===== config.mk =====
export PLATFORM = asap7
export DESIGN_NAME = sort_collector_flat
export DESIGN_NICKNAME = d
export VERILOG_FILES = /design/src/rtl/sort_collector_if.sv /design/src/rtl/sort_collector.sv /design/src/flat_wrapper.sv
export SDC_FILE = /design/constraint.sdc
export NUM_CORES = 1
export LEC_CHECK = 0
export ABC_AREA = 1
export BUFFER_PORTS_ARGS = -buffer_cell BUFx2_ASAP7_75t_R
export CAP_MARGIN = 10
export CORE_AREA = 1 1 29.1 26.5
export CORNER = BC
export DETAILED_ROUTE_END_ITERATION = 8
export DIE_AREA = 0 0 30.1 27.5
export GPL_TIMING_DRIVEN = 0
export PLACE_DENSITY = 0.61
export SETUP_SLACK_MARGIN = 20.0
export SLEW_MARGIN = 0
export SYNTH_ARGS = -nofsm -noshare
export SYNTH_HDL_FRONTEND = slang
export SYNTH_SLANG_ARGS = --single-unit

===== constraint.sdc =====
# times in ps, capacitances in fF
create_clock -name clk -period 270 [get_ports clk]
set_input_delay 54 -clock clk [delete_from_list [all_inputs] [get_ports clk]]
set_output_delay 54 -clock clk [all_outputs]
set_load 2 [all_outputs]

===== src/rtl/sort_collector_if.sv =====
// Handshake/bus bundle between the serial sorter, the sort collector and its consumer.
// The slave modport is the collector's view; the master modport drives the collector.
interface sort_collector_if #(
  parameter int WIDTH = 32,
  parameter int DEPTH = 8
);
  localparam int CW = $clog2(DEPTH + 1);

  logic [WIDTH-1:0] data_serial_i;
  logic             data_valid_i;
  logic [WIDTH-1:0] rd_data_o;
  logic             rd_valid_o;
  logic             rd_ready_i;
  logic             rd_last_o;
  logic [CW-1:0]    count_o;
  logic [WIDTH-1:0] min_o;
  logic [WIDTH-1:0] max_o;
  logic             order_err_o;
  logic             len_err_o;
  logic             overflow_o;
  logic             batch_done_o;

  modport slave (
    input  data_serial_i, data_valid_i, rd_ready_i,
    output rd_data_o, rd_valid_o, rd_last_o, count_o, min_o, max_o,
           order_err_o, len_err_o, overflow_o, batch_done_o
  );

  modport master (
    output data_serial_i, data_valid_i, rd_ready_i,
    input  rd_data_o, rd_valid_o, rd_last_o, count_o, min_o, max_o,
           order_err_o, len_err_o, overflow_o, batch_done_o
  );
endinterface


===== src/rtl/sort_collector.sv =====
// Captures one sorted serial batch into a register buffer, checks signed ordering and
// batch length, tracks signed min/max, then drains the batch over valid/ready.
module sort_collector #(
  parameter int WIDTH = 32,
  parameter int DEPTH = 8
) (
  input  logic            clk,
  input  logic            rst,
  sort_collector_if.slave bus
);
  localparam int CW = $clog2(DEPTH + 1);
  localparam int AW = (DEPTH > 1) ? $clog2(DEPTH) : 1;

  typedef enum logic [1:0] {IDLE, CAPTURE, DRAIN} state_t;

  state_t           r_state;
  state_t           w_next;
  logic [WIDTH-1:0] r_buf [DEPTH];
  logic [CW-1:0]    r_count;
  logic [CW-1:0]    r_rd_ptr;
  logic [WIDTH-1:0] r_min;
  logic [WIDTH-1:0] r_max;
  logic [WIDTH-1:0] r_prev;
  logic             r_order_err;
  logic             r_len_err;
  logic             r_overflow;
  logic             r_batch_done;

  logic             w_cap_first;
  logic             w_cap_more;
  logic             w_xfer;
  logic             w_last;
  logic [CW-1:0]    w_count_inc;
  logic [WIDTH-1:0] w_din;

  assign w_din       = bus.data_serial_i;
  assign w_cap_first = (r_state == IDLE) && bus.data_valid_i;
  assign w_cap_more  = (r_state == CAPTURE) && bus.data_valid_i;
  assign w_count_inc = r_count + CW'(1);
  assign w_last      = (r_state == DRAIN) && (r_rd_ptr == r_count - CW'(1));
  assign w_xfer      = (r_state == DRAIN) && bus.rd_ready_i;

  always_ff @(posedge clk or negedge rst) begin
    if (!rst) r_state <= IDLE;
    else      r_state <= w_next;
  end

  always_comb begin
    w_next = r_state;
    unique case (r_state)
      IDLE:    if (bus.data_valid_i) w_next = CAPTURE;
      CAPTURE: if (!bus.data_valid_i || (w_count_inc == CW'(DEPTH))) w_next = DRAIN;
      DRAIN:   if (w_xfer && w_last) w_next = IDLE;
      default: w_next = IDLE;
    endcase
  end

  // Batch statistics only change while capturing; they hold through DRAIN and IDLE.
  always_ff @(posedge clk or negedge rst) begin
    if (!rst) begin
      r_count      <= '0;
      r_rd_ptr     <= '0;
      r_min        <= '0;
      r_max        <= '0;
      r_prev       <= '0;
      r_order_err  <= 1'b0;
      r_len_err    <= 1'b0;
      r_overflow   <= 1'b0;
      r_batch_done <= 1'b0;
    end else begin
      r_overflow   <= (r_state == DRAIN) && bus.data_valid_i;
      r_batch_done <= w_xfer && w_last;
      if (w_cap_first) begin
        r_count     <= CW'(1);
        r_min       <= w_din;
        r_max       <= w_din;
        r_prev      <= w_din;
        r_order_err <= 1'b0;
        r_len_err   <= 1'b0;
      end else if (w_cap_more) begin
        r_count <= w_count_inc;
        if ($signed(w_din) < $signed(r_min))  r_min <= w_din;
        if ($signed(w_din) > $signed(r_max))  r_max <= w_din;
        if ($signed(w_din) < $signed(r_prev)) r_order_err <= 1'b1;
        r_prev <= w_din;
      end else if (r_state == CAPTURE) begin
        r_len_err <= 1'b1;
      end
      if (w_xfer) r_rd_ptr <= w_last ? '0 : r_rd_ptr + CW'(1);
    end
  end

  // Buffer contents are don't-care after reset, so the storage carries no reset.
  always_ff @(posedge clk) begin
    if (w_cap_first)     r_buf[0] <= w_din;
    else if (w_cap_more) r_buf[r_count[AW-1:0]] <= w_din;
  end

  assign bus.rd_data_o    = r_buf[r_rd_ptr[AW-1:0]];
  assign bus.rd_valid_o   = (r_state == DRAIN);
  assign bus.rd_last_o    = w_last;
  assign bus.count_o      = r_count;
  assign bus.min_o        = r_min;
  assign bus.max_o        = r_max;
  assign bus.order_err_o  = r_order_err;
  assign bus.len_err_o    = r_len_err;
  assign bus.overflow_o   = r_overflow;
  assign bus.batch_done_o = r_batch_done;
endmodule


===== src/flat_wrapper.sv =====
// flat-port wrapper written by rule: the top's interface ports become plain ports
module sort_collector_flat 
#(
  parameter int WIDTH = 32,
  parameter int DEPTH = 8
)
  (clk, rst, bus_data_serial_i, bus_data_valid_i, bus_rd_ready_i, bus_rd_data_o, bus_rd_valid_o, bus_rd_last_o, bus_count_o, bus_min_o, bus_max_o, bus_order_err_o, bus_len_err_o, bus_overflow_o, bus_batch_done_o);
  sort_collector_if #(.WIDTH(WIDTH), .DEPTH(DEPTH)) bus_i ();
  input  logic clk;
  input  logic rst;
  input wire logic [$bits(bus_i.data_serial_i)-1:0] bus_data_serial_i;
  input wire logic [$bits(bus_i.data_valid_i)-1:0] bus_data_valid_i;
  input wire logic [$bits(bus_i.rd_ready_i)-1:0] bus_rd_ready_i;
  output wire logic [$bits(bus_i.rd_data_o)-1:0] bus_rd_data_o;
  output wire logic [$bits(bus_i.rd_valid_o)-1:0] bus_rd_valid_o;
  output wire logic [$bits(bus_i.rd_last_o)-1:0] bus_rd_last_o;
  output wire logic [$bits(bus_i.count_o)-1:0] bus_count_o;
  output wire logic [$bits(bus_i.min_o)-1:0] bus_min_o;
  output wire logic [$bits(bus_i.max_o)-1:0] bus_max_o;
  output wire logic [$bits(bus_i.order_err_o)-1:0] bus_order_err_o;
  output wire logic [$bits(bus_i.len_err_o)-1:0] bus_len_err_o;
  output wire logic [$bits(bus_i.overflow_o)-1:0] bus_overflow_o;
  output wire logic [$bits(bus_i.batch_done_o)-1:0] bus_batch_done_o;
  assign bus_i.data_serial_i = bus_data_serial_i;
  assign bus_i.data_valid_i = bus_data_valid_i;
  assign bus_i.rd_ready_i = bus_rd_ready_i;
  assign bus_rd_data_o = bus_i.rd_data_o;
  assign bus_rd_valid_o = bus_i.rd_valid_o;
  assign bus_rd_last_o = bus_i.rd_last_o;
  assign bus_count_o = bus_i.count_o;
  assign bus_min_o = bus_i.min_o;
  assign bus_max_o = bus_i.max_o;
  assign bus_order_err_o = bus_i.order_err_o;
  assign bus_len_err_o = bus_i.len_err_o;
  assign bus_overflow_o = bus_i.overflow_o;
  assign bus_batch_done_o = bus_i.batch_done_o;
  sort_collector #(.WIDTH(WIDTH), .DEPTH(DEPTH)) u_core (.clk(clk), .rst(rst), .bus(bus_i));
endmodule

===== asap7_excerpts/config.mk =====
# Some lines of asap7/config.mk
# A value set with ?= is a default, which the design's own settings replace.
export DONT_USE_CELLS          = *x1p*_ASAP7* *xp*_ASAP7*
export DONT_USE_CELLS          += SDF* ICG*
export PLACE_DENSITY ?= 0.60
export MIN_ROUTING_LAYER       ?= M2
export MIN_CLK_ROUTING_LAYER   ?= M4
export MAX_ROUTING_LAYER       ?= M7

===== asap7_excerpts/tech.lef =====
# Some lines of asap7/lef/asap7_tech_1x_201209.lef
LAYER M2
  TYPE ROUTING ;
  DIRECTION HORIZONTAL ;
  WIDTH 0.018 ;
  PITCH 0.045 0.036 ;
END M2
LAYER M3
  TYPE ROUTING ;
  DIRECTION VERTICAL ;
  PITCH 0.036 ;
  WIDTH 0.018 ;
END M3
LAYER M4
  TYPE ROUTING ;
  DIRECTION HORIZONTAL ;
  PITCH 0.048 ;
  WIDTH 0.024 ;
END M4
LAYER M5
  TYPE ROUTING ;
  DIRECTION VERTICAL ;
  PITCH 0.048 ;
  WIDTH 0.024 ;
END M5
LAYER M6
  TYPE ROUTING ;
  DIRECTION HORIZONTAL ;
  PITCH 0.064 ;
  WIDTH 0.032 ;
END M6
LAYER M7
  TYPE ROUTING ;
  DIRECTION VERTICAL ;
  PITCH 0.064 ;
  WIDTH 0.032 ;
  TYPE ROUTING ;
  DIRECTION VERTICAL ;
END M7
# Some lines of asap7/lef/asap7sc7p5t_28_R_1x_220121a.lef
SITE asap7sc7p5t
  CLASS CORE ;
  SIZE 0.054 BY 0.270 ;
END asap7sc7p5t

===== asap7_excerpts/setRC.tcl =====
# Some lines of asap7/setRC.tcl
# kohm/um and fF/um, for estimates until the routed wires are extracted.
set_layer_rc -layer M2 -resistance 4.62311E-02 -capacitance 1.84542E-01
set_layer_rc -layer M3 -resistance 3.63251E-02 -capacitance 1.53955E-01
set_layer_rc -layer M4 -resistance 2.03083E-02 -capacitance 1.89434E-01
set_layer_rc -layer M5 -resistance 1.93005E-02 -capacitance 1.71593E-01
set_layer_rc -layer M6 -resistance 1.18619E-02 -capacitance 1.76146E-01
set_layer_rc -layer M7 -resistance 1.25311E-02 -capacitance 1.47030E-01
set_wire_rc -signal -resistance 3.23151E-02 -capacitance 1.73323E-01
set_wire_rc -clock -resistance 5.13971E-02 -capacitance 1.44549E-01

===== asap7_excerpts/cells.lib =====
/* An excerpt, not the whole library; the values are those that the flow read. It holds, for a
   selection of cell families, the type with the most instances after synthesis of run 1. It also
   covers part of the worst setup path after layout of run 1. Some of that path's arcs have their
   delay table, with only the index points near the path's slews and loads. Of an arc's conditions,
   only those that set its delay on the path are kept. Units and nominal conditions, the same in
   each file, are given once. Other cells, attributes and tables are omitted. */
/* asap7/lib/NLDM/asap7sc7p5t_AO_RVT_FF_nldm_211120.lib.gz */
library (asap7sc7p5t_AO_RVT_FF_nldm_211120) {
  delay_model : table_lookup;
  capacitive_load_unit (1,ff);
  leakage_power_unit : "1pW";
  time_unit : "1ps";
  voltage_unit : "1V";
  nom_temperature : 0;
  nom_voltage : 0.77;
  operating_conditions (PVT_0P77V_0C) {
    process : 1;
    temperature : 0;
    voltage : 0.77;
  }
  lu_table_template (delay_template_7x7_x1) {
    variable_1 : input_net_transition;
    variable_2 : total_output_net_capacitance;
  }
  cell (AO21x1_ASAP7_75t_R) {
    area : 0.08748;
    leakage_power () {
      value : 82.0151;
    }
    pin (Y) {
      direction : output;
      function : "(A1 * A2) + (B)";
      max_capacitance : 46.08;
      timing () {
        related_pin : "B";
        timing_sense : positive_unate;
        timing_type : combinational;
        when : "(!A1 * A2)";
        cell_fall (delay_template_7x7_x1) {
          index_1 ("10, 20, 40");
          index_2 ("0.72, 1.44, 2.88, 5.76");
          values ( \
            "16.1007, 18.2854, 22.0666, 28.9953", \
            "18.1893, 20.3957, 24.1997, 31.1317", \
            "21.4145, 23.7052, 27.5874, 34.5734" \
          );
        }
      }
    }
    pin (A1) {
      direction : input;
      capacitance : 0.620008;
    }
    pin (A2) {
      direction : input;
      capacitance : 0.634173;
    }
    pin (B) {
      direction : input;
      capacitance : 0.634463;
    }
  }
}
/* asap7/lib/NLDM/asap7sc7p5t_INVBUF_RVT_FF_nldm_220122.lib.gz */
library (asap7sc7p5t_INVBUF_RVT_FF_nldm_211120) {
  lu_table_template (delay_template_7x7_x1) {
    variable_1 : input_net_transition;
    variable_2 : total_output_net_capacitance;
  }
  cell (BUFx3_ASAP7_75t_R) {
    area : 0.08748;
    pin (Y) {
      direction : output;
      function : "A";
      max_capacitance : 92.16;
      timing () {
        related_pin : "A";
        timing_sense : positive_unate;
        timing_type : combinational;
        cell_fall (delay_template_7x7_x1) {
          index_1 ("5, 10, 20");
          index_2 ("1.44, 2.88");
          values ( \
            "12.1753, 13.7857", \
            "13.7892, 15.4008", \
            "16.8735, 18.4813" \
          );
        }
      }
    }
    pin (A) {
      direction : input;
      capacitance : 0.693513;
    }
  }
  cell (INVx1_ASAP7_75t_R) {
    area : 0.04374;
    leakage_power () {
      value : 32.6162;
    }
    pin (Y) {
      direction : output;
      function : "!A";
      max_capacitance : 46.08;
    }
    pin (A) {
      direction : input;
      capacitance : 0.683716;
    }
  }
  cell (INVx2_ASAP7_75t_R) {
    area : 0.05832;
    pin (Y) {
      direction : output;
      function : "!A";
      max_capacitance : 92.16;
      timing () {
        related_pin : "A";
        timing_sense : negative_unate;
        timing_type : combinational;
        cell_rise (delay_template_7x7_x1) {
          index_1 ("10, 20, 40");
          index_2 ("1.44, 2.88, 5.76, 11.52");
          values ( \
            "6.27745, 8.52927, 12.3304, 19.9639", \
            "8.25895, 11.2629, 15.8389, 23.4689", \
            "10.978, 14.9511, 21.1601, 30.3434" \
          );
        }
      }
    }
    pin (A) {
      direction : input;
      capacitance : 1.32045;
    }
  }
}
/* asap7/lib/NLDM/asap7sc7p5t_OA_RVT_FF_nldm_211120.lib.gz */
library (asap7sc7p5t_OA_RVT_FF_nldm_211120) {
  lu_table_template (delay_template_7x7_x1) {
    variable_1 : input_net_transition;
    variable_2 : total_output_net_capacitance;
  }
  cell (OA21x2_ASAP7_75t_R) {
    area : 0.10206;
    pin (Y) {
      direction : output;
      function : "(A1 * B) + (A2 * B)";
      max_capacitance : 92.16;
      timing () {
        related_pin : "A2";
        timing_sense : positive_unate;
        timing_type : combinational;
        cell_rise (delay_template_7x7_x1) {
          index_1 ("5, 10, 20");
          index_2 ("1.44, 2.88");
          values ( \
            "15.2143, 17.7537", \
            "16.5926, 19.1316", \
            "19.3188, 21.8512" \
          );
        }
      }
    }
    pin (A1) {
      direction : input;
      capacitance : 0.618357;
    }
    pin (A2) {
      direction : input;
      capacitance : 0.64849;
    }
    pin (B) {
      direction : input;
      capacitance : 0.636321;
    }
  }
}
/* asap7/lib/NLDM/asap7sc7p5t_SIMPLE_RVT_FF_nldm_211120.lib.gz */
library (asap7sc7p5t_SIMPLE_RVT_FF_nldm_250407) {
  lu_table_template (delay_template_7x7) {
    variable_1 : input_net_transition;
    variable_2 : total_output_net_capacitance;
  }
  cell (NAND2x1_ASAP7_75t_R) {
    area : 0.08748;
    cell_leakage_power : 73.0228;
    leakage_power () {
      value : 73.0228;
    }
    pin (Y) {
      direction : output;
      function : "(!A) + (!B)";
      max_capacitance : 46.08;
    }
    pin (A) {
      direction : input;
      capacitance : 1.07898;
    }
    pin (B) {
      direction : input;
      capacitance : 1.08055;
    }
  }
  cell (NOR2x1_ASAP7_75t_R) {
    area : 0.08748;
    pin (Y) {
      direction : output;
      function : "(!A * !B)";
      max_capacitance : 46.08;
      timing () {
        related_pin : "B";
        timing_sense : negative_unate;
        timing_type : combinational;
        cell_fall (delay_template_7x7) {
          index_1 ("5, 10");
          index_2 ("0.72, 1.44");
          values ( \
            "5.76459, 7.58798", \
            "7.09374, 9.07232" \
          );
        }
      }
    }
    pin (A) {
      direction : input;
      capacitance : 1.08944;
    }
    pin (B) {
      direction : input;
      capacitance : 1.10419;
    }
  }
  cell (NOR2x2_ASAP7_75t_R) {
    area : 0.1458;
    pin (Y) {
      direction : output;
      function : "(!A * !B)";
      max_capacitance : 92.16;
      timing () {
        related_pin : "B";
        timing_sense : negative_unate;
        timing_type : combinational;
        cell_fall (delay_template_7x7) {
          index_1 ("20, 40");
          index_2 ("1.44, 2.88, 5.76");
          values ( \
            "8.93499, 11.553, 15.7468", \
            "11.2469, 14.6501, 20.1329" \
          );
        }
      }
    }
    pin (A) {
      direction : input;
      capacitance : 2.10831;
    }
    pin (B) {
      direction : input;
      capacitance : 2.22658;
    }
  }
}
/* asap7/lib/NLDM/asap7sc7p5t_SEQ_RVT_FF_nldm_220123.lib */
library (asap7sc7p5t_SEQ_RVT_FF_nldm_220123) {
  lu_table_template (delay_template_7x7) {
    variable_1 : input_net_transition;
    variable_2 : total_output_net_capacitance;
  }
  cell (DFFASRHQNx1_ASAP7_75t_R) {
    area : 0.37908;
    pin (QN) {
      direction : output;
      function : "IQN";
      max_capacitance : 46.08;
      timing () {
        related_pin : "CLK";
        timing_sense : non_unate;
        timing_type : rising_edge;
        cell_fall (delay_template_7x7) {
          index_1 ("10, 20, 40");
          index_2 ("1.44, 2.88, 5.76");
          values ( \
            "41.9779, 48.2945, 57.9249", \
            "44.7739, 51.0991, 60.73", \
            "48.9207, 55.2367, 64.8754" \
          );
        }
      }
    }
    pin (CLK) {
      direction : input;
      capacitance : 0.503152;
    }
    pin (D) {
      direction : input;
      capacitance : 0.623429;
    }
    pin (RESETN) {
      direction : input;
      capacitance : 0.802909;
    }
    pin (SETN) {
      direction : input;
      capacitance : 1.16446;
    }
    ff (IQN,IQNN) {
      clear : "!SETN";
      clocked_on : "CLK";
      next_state : "!D";
      preset : "!RESETN";
    }
  }
  cell (DFFHQNx1_ASAP7_75t_R) {
    area : 0.2916;
    leakage_power () {
      value : 150.698;
    }
    pin (QN) {
      direction : output;
      function : "IQN";
      max_capacitance : 46.08;
    }
    pin (CLK) {
      direction : input;
      capacitance : 0.52201;
    }
    pin (D) {
      direction : input;
      capacitance : 0.62135;
    }
    ff (IQN,IQNN) {
      clocked_on : "CLK";
      next_state : "!D";
    }
  }
}

Cells and area after synthesis of run 1, for the excerpt's cell types
- cells by type (cell ; count ; total area (sq um)):
    INVx1 ; 271 ; 11.854
    AO21x1 ; 258 ; 22.570
    DFFHQNx1 ; 256 ; 74.650
    NAND2x1 ; 249 ; 21.783
    OA21x2 ; 237 ; 24.188
    NOR2x1 ; 231 ; 20.208
    DFFASRHQNx1 ; 110 ; 41.699
    NOR2x2 ; 36 ; 5.249
    INVx2 ; 27 ; 1.575
    BUFx3 ; 15 ; 1.312
    other types (36) ; 680 ; 90.527
    total ; 2370 ; 315.613

Slew, load and delay along the final worst setup path of run 1
Loads are pin plus wire capacitance. Wire resistance can move a delay away from a plain table lookup.
- kind: register to output
- clock arrival at the launching flip-flop: 71.3 ps
- arcs (cell ; arc ; edges ; wire delay to the input (ps) ; input transition (ps) ; fanout ; load (fF) ; cell delay (ps)):
    DFFASRHQNx1 ; CLK->QN ; rise->fall ; 0.0 ; 16.5 ; 3 ; 3.12 ; 50.8
    INVx2 ; A->Y ; fall->rise ; 0.4 ; 28.6 ; 5 ; 6.92 ; 19.7
    NOR2x2 ; B->Y ; rise->fall ; 0.3 ; 26.9 ; 2 ; 3.60 ; 13.5
    INVx2 ; A->Y ; fall->rise ; 0.9 ; 16.6 ; 2 ; 2.34 ; 9.2
    BUFx6f ; A->Y ; rise->rise ; 0.2 ; 11.4 ; 10 ; 11.26 ; 15.7
    OA21x2 ; A2->Y ; rise->rise ; 3.4 ; 19.1 ; 1 ; 0.99 ; 18.3
    OA21x2 ; B->Y ; rise->rise ; 0.1 ; 7.5 ; 1 ; 1.40 ; 16.6
    NOR2x1 ; B->Y ; rise->fall ; 0.1 ; 8.7 ; 1 ; 0.76 ; 6.8
    AO21x1 ; B->Y ; fall->fall ; 0.1 ; 15.9 ; 1 ; 2.60 ; 22.2
    BUFx3 ; A->Y ; fall->fall ; 0.9 ; 17.4 ; 1 ; 2.18 ; 16.8
- arrival time: 267.5 ps
- data required time: 216.0 ps
- path slack: -51.5 ps

==> results.md, run 1 <==
- Worst Skew: between 10 and 15 ps
- FF+latch count, synth: between 300 and 400
- Violated checks: setup timing
- Vias: ~22000
- Post-synthesis instance area: 315.6 µm²
- Die X: 30.10 µm
- IO buf count: between 100 and 150
- Wire per inst: between 2 and 3 µm
- Worst setup margin: -51.47 ps
- Worst min path class: primary input to async pin
- I/O pin count: roughly 140
- Sequential Power Share: a little under a third
- Gr usage total: 11.03%
- H-tree levels: 1
- FP Rows: 94
- Worst-Skew Late Latency: between 70 and 80 ps
- Nets: approximately 2700
- Asr flop ratio synth: a little under a third
- Num CTS Buffers: 21
- Initial Util: 44.37%
- Drt drc: 0
- Clock power frac: 12.1%
- CP Class: flip-flop to output port
- First drt pass iteration count: 4
- Unique cell type count in the Yosys netlist: 46
- Detailed Place HPWL: roughly 6100 µm
- Crit share post-route: 119.1%
- Worst vdd ir: between 0.01 and 0.015 V
- Worst Tran Pin Value: ~110 ps
- Maximum capacitance violations: 0
- Post-synthesis instance total: ~2400
- Final ANT Viol Nets: 0
- Critical path's largest stage delay: between 50 and 60 ps
- Critical path, cell by cell: INVx2 > NOR2x2 > INVx2 > BUFx6f > OA21x2 > OA21x2 > NOR2x1 > AO21x1 > BUFx3
- Core Region: between 700 and 800 µm²
- Share of cells above drive strength 1: about 36%
- Clk root buf: BUFx8
- Combinational power share: between 50 and 60%
- Switching Share: roughly 40%
- Slew margin rel.: about two thirds
- Synth top area share: a little under a quarter
- Worst reg2reg startpoint: u_core.bus.max_o[22]
- Yosys warns: 1
- Final Hold Fails: 0
- CTS tree: built
- Post-synthesis sequential area ratio: a little under two fifths
- Gr ovfl total: 0
- Avg Cell Area, Syn: 0.1332 µm²
- Total power: 13.07 mW
- Area growth syn-to-layout: 13.70%
- Final Cell Area: roughly 360 µm²
- Die Area: between 800 and 900 µm²
- DRT Wirelength: about 7900 µm
- Placed instance area: approximately 340 µm²
- Final setup fails: 33
- RSZ-0062 raised after global routing: true
- CP max stage cell: DFFASRHQNx1
- Critical path startpoint category: flip-flop
- Largest cells by area after synthesis: DFFHQNx1, DFFASRHQNx1, OA21x2
- Max Slew Vio Count: 0
- Clock sink count: 366
- DRT iter0 DRCs: between 400 and 500
- Vias per inst: ~7.4
- Achievable frequency: between 3000 and 4000 MHz
- DIE HEIGHT: 27.50 µm
- Critical Path Sink Type: output port
- Final min period: ~320 ps
- Cell internal pwr: 7.898 mW
- First-pass GRT wire length: ~11000 µm
- Leak pwr: about 220 nW
- Crit path required time: 216 ps
- Status: finished, violations left
- Worst Setup SP: u_core.r_rd_ptr[0]
- Vias in the first global route: approximately 19000
- Routability congestion estimate: between 0.5 and 0.6
- Predominant post-synthesis flop cell: DFFHQNx1
- Worst Path Arrival: 267 ps
- Largest net degree at the start of global routing: between 50 and 60
- Clock buffer depth: 3
- Synth area leader: DFFHQNx1
- NetSw: ~5.2 mW
- CTS clk-pin slew, worst paths: roughly 20 ps
- Ant diodes: 0
- Power per cell area: 36420 nW/µm²
- Largest fanout of any net on the critical path: 10
[logic make-up (layout without fill, tap and decap cells)]
| group | count (synthesis) | in the layout | synth area share (%) |
|---|---|---|---|
| other | 1 | 110 | 0.01386 |
| flip-flops | 366 | 366 | 36.86 |
| adder cells (fa/ha/maj) | 21 | 21 | 0.8731 |
| AO/OA/AOI/OAI | 725 | 725 | 24.09 |
| buffers and inverters | 482 | 725 | 9.271 |
| XOR/XNOR | 74 | 74 | 3.807 |
| AND/OR/NAND/NOR | 701 | 701 | 25.08 |
[area by class of cell]
type                       instances  area [µm²]
fill                            3673       352.5
multi-input combinational       1521       171.0
sequential                       366       116.3
timing repair buffer             207       19.04
buffer                           182       17.99
inverter                         300       13.95
clock buffer                      28       7.669
tap                              236       6.882
tie                              110       4.811
clock inverter                     8       1.108
[stage by stage]
step / hold slack [ps] / setup WS (ps) / setup TNS, ps / utilization (%) / cells
after floorplan: 37.10 / 13.63 / 0 / - / 2479
after global placement: 43.38 / -25.18 / -1669 / 47.25 / 2835
after detailed placement: 43.37 / -26.91 / -1766 / 47.34 / 2837
after CTS: 8.091 / -50.11 / -1537 / 49.87 / 2937
after global routing: 7.765 / -58.39 / -1802 / 50.45 / 2958
final: 8.526 / -51.47 / -1574 / 50.45 / 2958
[synthesized netlist by cell type, types with 2 or more instances]
| cell type | n |
|---|---|
| AND5x1 | 2 |
| INVx2 | 27 |
| XOR2x2 | 37 |
| NAND2x1 | 249 |
| NOR3x2 | 30 |
| NAND2x2 | 36 |
| XOR2x1 | 8 |
| XNOR2x1 | 2 |
| NOR2x2 | 36 |
| AND4x1 | 10 |
| AOI211x1 | 2 |
| XNOR2x2 | 27 |
| AND3x1 | 33 |
| NOR3x1 | 3 |
| DFFASRHQNx1 | 110 |
| BUFx3 | 15 |
| OA21x2 | 237 |
| INVx1 | 271 |
| OAI21x1 | 94 |
| OR4x1 | 7 |
| BUFx2 | 147 |
| AND2x2 | 20 |
| BUFx6f | 8 |
| OAI22x1 | 3 |
| BUFx4f | 4 |
| AOI21x1 | 61 |
| AO221x1 | 32 |
| AO21x1 | 258 |
| OA221x2 | 4 |
| AND2x4 | 2 |
| MAJx2 | 21 |
| NAND3x2 | 30 |
| OA211x2 | 4 |
| BUFx12f | 7 |
| DFFHQNx1 | 256 |
| AOI22x1 | 4 |
| OA22x2 | 25 |
| NOR2x1 | 231 |
| NAND3x1 | 10 |
[layout by cell type (no fill, tap or decap), types with 4 or more instances in the layout]
cell type and n:
AND2x2 19, AND3x1 32, AND4x1 10, AO21x1 258, AO221x1 32, AOI21x1 61
AOI22x1 4, BUFx12f 18, BUFx16f 20, BUFx2 201, BUFx3 122, BUFx4f 14
BUFx6f 34, DFFASRHQNx1 110, DFFHQNx1 256, INVx1 259, INVx2 36, INVx3 5
MAJx2 21, NAND2x1 247, NAND2x2 38, NAND3x1 10, NAND3x2 30, NOR2x1 225
NOR2x2 42, NOR3x2 32, OA211x2 4, OA21x2 237, OA221x2 4, OA22x2 25
OAI21x1 94, OR4x1 7, TIEHIx1 110, XNOR2x2 27, XOR2x1 8, XOR2x2 37
[power by group through the flow]
stage	Sequential [mW]	Combinational [mW]	Clock [mW]
5_1_grt	4.00	7.80	1.64
3_5_place_dp	4.08	6.82	0
3_3_place_gp	4.07	6.77	0
4_1_cts	3.97	7.33	1.59
6_report	3.96	7.53	1.58
2_1_floorplan	4.01	5.70	0
[state kept, by name, indices dropped and copies added, names as in the netlist, 2 cells and up]
| name | flops |
|---|---|
| u_core.bus.count_o | 4 |
| u_core.r_buf | 256 |
| u_core.bus.max_o | 32 |
| u_core.r_state | 2 |
| u_core.r_rd_ptr | 4 |
| u_core.r_prev | 32 |
| u_core.bus.min_o | 32 |
[routing by layer]
layer | track usage (%) | routed length, µm | up-vias | part of all wire, %
M1 | - | - | 8144 | -
M2 | 26.34 | 3137 | 12360 | 40
M3 | 23.66 | 3972 | 1109 | 51
M4 | 2.106 | 606 | 136 | 7.7
M5 | 1.310 | 135 | 0 | 1.7
M6 | 0 | 0 | 0 | 0
M7 | 0 | 0 | - | 0
[timing repair]
action | 4_1_cts | 5_1_grt
setup buffers | 54 | 15
pin swaps | 39 | 53
endpoints found under the setup margin | 218 | 187
cloned | 7 | 6
resized for setup | 127 | 59
hold buffers | 3 | 0
endpoints found under the hold margin | 18 | 0
[worst paths after layout]
check / to / slack [ps] / cells after the start
worst max-delay path: bus_rd_data_o[11] / -51 / 9
worst min-delay path: u_core.bus.max_o[5] / 9 / 4
worst max register to register: u_core.bus.max_o[18] / 8 / 15
worst min register to register: u_core.bus.order_err_o / 42 / 1
max in group asynchronous: u_core.r_prev[21] / 187 / 5
min in group clk: u_core.bus.min_o[24] / 14 / 4
[worst max-delay path: cells and delay by family (launching register included)]
kind	cells	cell delay (ps)
buffers and inverters	4	61
AOI/OAI and AO/OA	3	57
DFF	1	51
and+or+nand+nor	2	20
Power figures use the tool's default switching activity.
==> run 2: changes to the inputs <==
- SKIP_LAST_GASP: default -> 1
==> results.md, run 2 (same netlist as run 1, synthesis figures left out) <==
- DRT Wirelength: just under 8000 µm
- Vias per inst: 7.383
- Power per cell area: around 36000 nW/µm²
- Commonest non-fill, non-tap cells in the layout: INVx1, AO21x1, DFFHQNx1, NAND2x1, OA21x2
- First-pass GRT wire length: approximately 11000 µm
- Worst path buffer plus inverter count: 4
- Gr usage total: 11.03%
- Nets: roughly 2700
- FF-to-FF End: u_core.bus.max_o[22]
- Gr ovfl total: 0
- Worst hold slack: approximately 8 ps
- FF/Latch Area: roughly 120 µm²
- Largest net degree at the start of global routing: 52
- Critical path's largest stage delay: ~51 ps
- DIE HEIGHT: 27.50 µm
- Share of cells above drive strength 1: between 30% and 40%
- Worst reg2reg startpoint: u_core.bus.max_o[21]
- Routability congestion estimate: a little under 0.6
- Drt drc: 0
- H-tree levels: 1
- Final setup fails: 33
- CTS tree: built
- Die Area: roughly 830 µm²
- Worst Tran Pin Value: 96.75 ps
- WL M4: ~600 µm
- Largest fanout of any net on the critical path: 6
- Final cell count without fillers: 2956
- Worst setup margin: -51.84 ps
- RSZ-0062 raised after global routing: true
- Vias: 21820
- Crit share post-route: 119.2%
- Final core occ: around 50%
- Layout fillers: between 3000 and 4000
- Final min period: around 320 ps
- Setup WS pre-CTS: -26.91 ps
- Crit path required time: roughly 220 ps
- FP Rows: 94
- Die X: about 30 µm
- CTS clk-pin slew, worst paths: around 20 ps
- Num CTS Buffers: 21
- Achievable frequency: a little over 3000 MHz
- CP max stage cell: DFFASRHQNx1
- Clk root buf: BUFx8
- Max Slew Vio Count: 0
- Worst vdd ir: 0.01037 V
- Worst Reg-to-Reg Cells: 15
- Area growth syn-to-layout: 13.46%
- Commonest non-fill, non-tap cell in the layout: INVx1
- Final Hold Fails: 0
- Top Family by Delay on Critical Path: compound AO/OA/AOI/OAI gates
- Max reg flops: ~260
- Critical path, cell by cell: BUFx3 > BUFx6f > BUFx6f > AO21x1 > AO21x1 > OA21x2 > OAI21x1 > OA22x2 > BUFx3
- Final ANT Viol Nets: 0
- Initial Util: between 40% and 50%
- CP Class: flip-flop to output port
- Ant diodes: 0
- Critical Path Sink Type: output port
- Worst-Skew Late Latency: approximately 73 ps
- Wire per inst: roughly 2.6 µm
- Critical path startpoint category: flip-flop
- Top reg by flops: u_core.r_buf
- Detailed Place HPWL: 6142 µm
- Clock sink count: between 300 and 400
- Status: finished, violations left
- Slew margin rel.: about 70%
- DRT iter0 DRCs: between 400 and 500
- IO buf count: between 100 and 150
- Worst Path Arrival: 268 ps
- Leak pwr: about 220 nW
- Maximum capacitance violations: 0
- Core Region: roughly 700 µm²
- Wl on M2: 3113 µm
- Wire length on M3: between 3000 and 4000 µm
- First drt pass iteration count: 4
- Worst Skew: 10.93 ps
- Worst min path class: primary input to async pin
- Dpl cells: approximately 2800
- Vias in the first global route: about 19000
- I/O pin count: around 140
- R2r setup slk: roughly 9 ps
- Clock buffer depth: 3
- Violated checks: setup timing
- Area of the multi-input gates: 171.0 µm²
run 2: repair_timing:
item                       CTS  global route
resized for setup          124            48
pin swaps                   39            40
setup endpoints to repair  218           187
hold buffers                 3             0
gates cloned                 7             4
setup buffers               54            15
hold endpoints to repair    18             0
run 2: worst register-to-register path, stage delays in order, from the launching register on:
cell and delay, ps:
DFFASRHQNx1 45, XOR2x2 32, NAND2x2 9, NOR2x2 12, INVx2 8, NOR2x2 9
NAND2x2 9, BUFx3 15, AOI21x1 12, OAI21x1 9, AOI21x1 11, BUFx6f 19
BUFx6f 17, BUFx12f 14, NOR3x2 14, NOR2x2 8
run 2: worst max-delay path by stage:
stage / depth (start not counted) / slack (ps) / to / from
final: 9 / -52 / bus_rd_data_o[13] / u_core.r_rd_ptr[0]
after floorplan: 13 / 14 / u_core.bus.min_o[26] / bus_data_serial_i[31]
after detailed placement: 13 / -27 / u_core.bus.max_o[5] / bus_data_serial_i[30]
after global routing: 9 / -58 / bus_rd_data_o[27] / u_core.r_rd_ptr[0]
after global placement: 13 / -25 / u_core.bus.max_o[5] / bus_data_serial_i[30]
after CTS: 9 / -50 / bus_rd_data_o[13] / u_core.r_rd_ptr[0]
run 2: cell type report:
type | instances | area share (%)
multi-input cells | 1521 | 47.76
flip-flops and latches | 366 | 32.49
repair buffers | 205 | 5.236
plain buffers | 182 | 4.898
inverters | 300 | 3.896
clock buffers | 28 | 2.142
well taps | 236 | 1.922
tie cells | 110 | 1.344
clock inverters | 8 | 0.3094
run 2: metal layers:
layer  global-route usage (%)  up-vias  part of all wire, %
M2                      26.34    12410                   40
M7                          0        -                    0
M1                          -     8140                    -
M4                      2.106      133                  7.8
M3                      23.66     1136                   51
M5                      1.310        0                  1.6
M6                          0        0                    0
run 2: through the flow:
step / area (µm²) / setup TNS, ps / power (mW)
after global placement: 336.1 / -1669 / 10.84
after detailed placement: 336.7 / -1766 / 10.89
after CTS: 354.6 / -1542 / 12.88
after floorplan: 320.4 / 0 / 9.714
final: 358.1 / -1573 / 13.02
after global routing: 358.1 / -1805 / 13.39
run 2: where the power goes:
part / internal [mW] / switching [mW]
combinational: 3.66 / 3.81
sequential: 3.38 / 0.577
clock: 0.816 / 0.765
total: 7.86 / 5.15
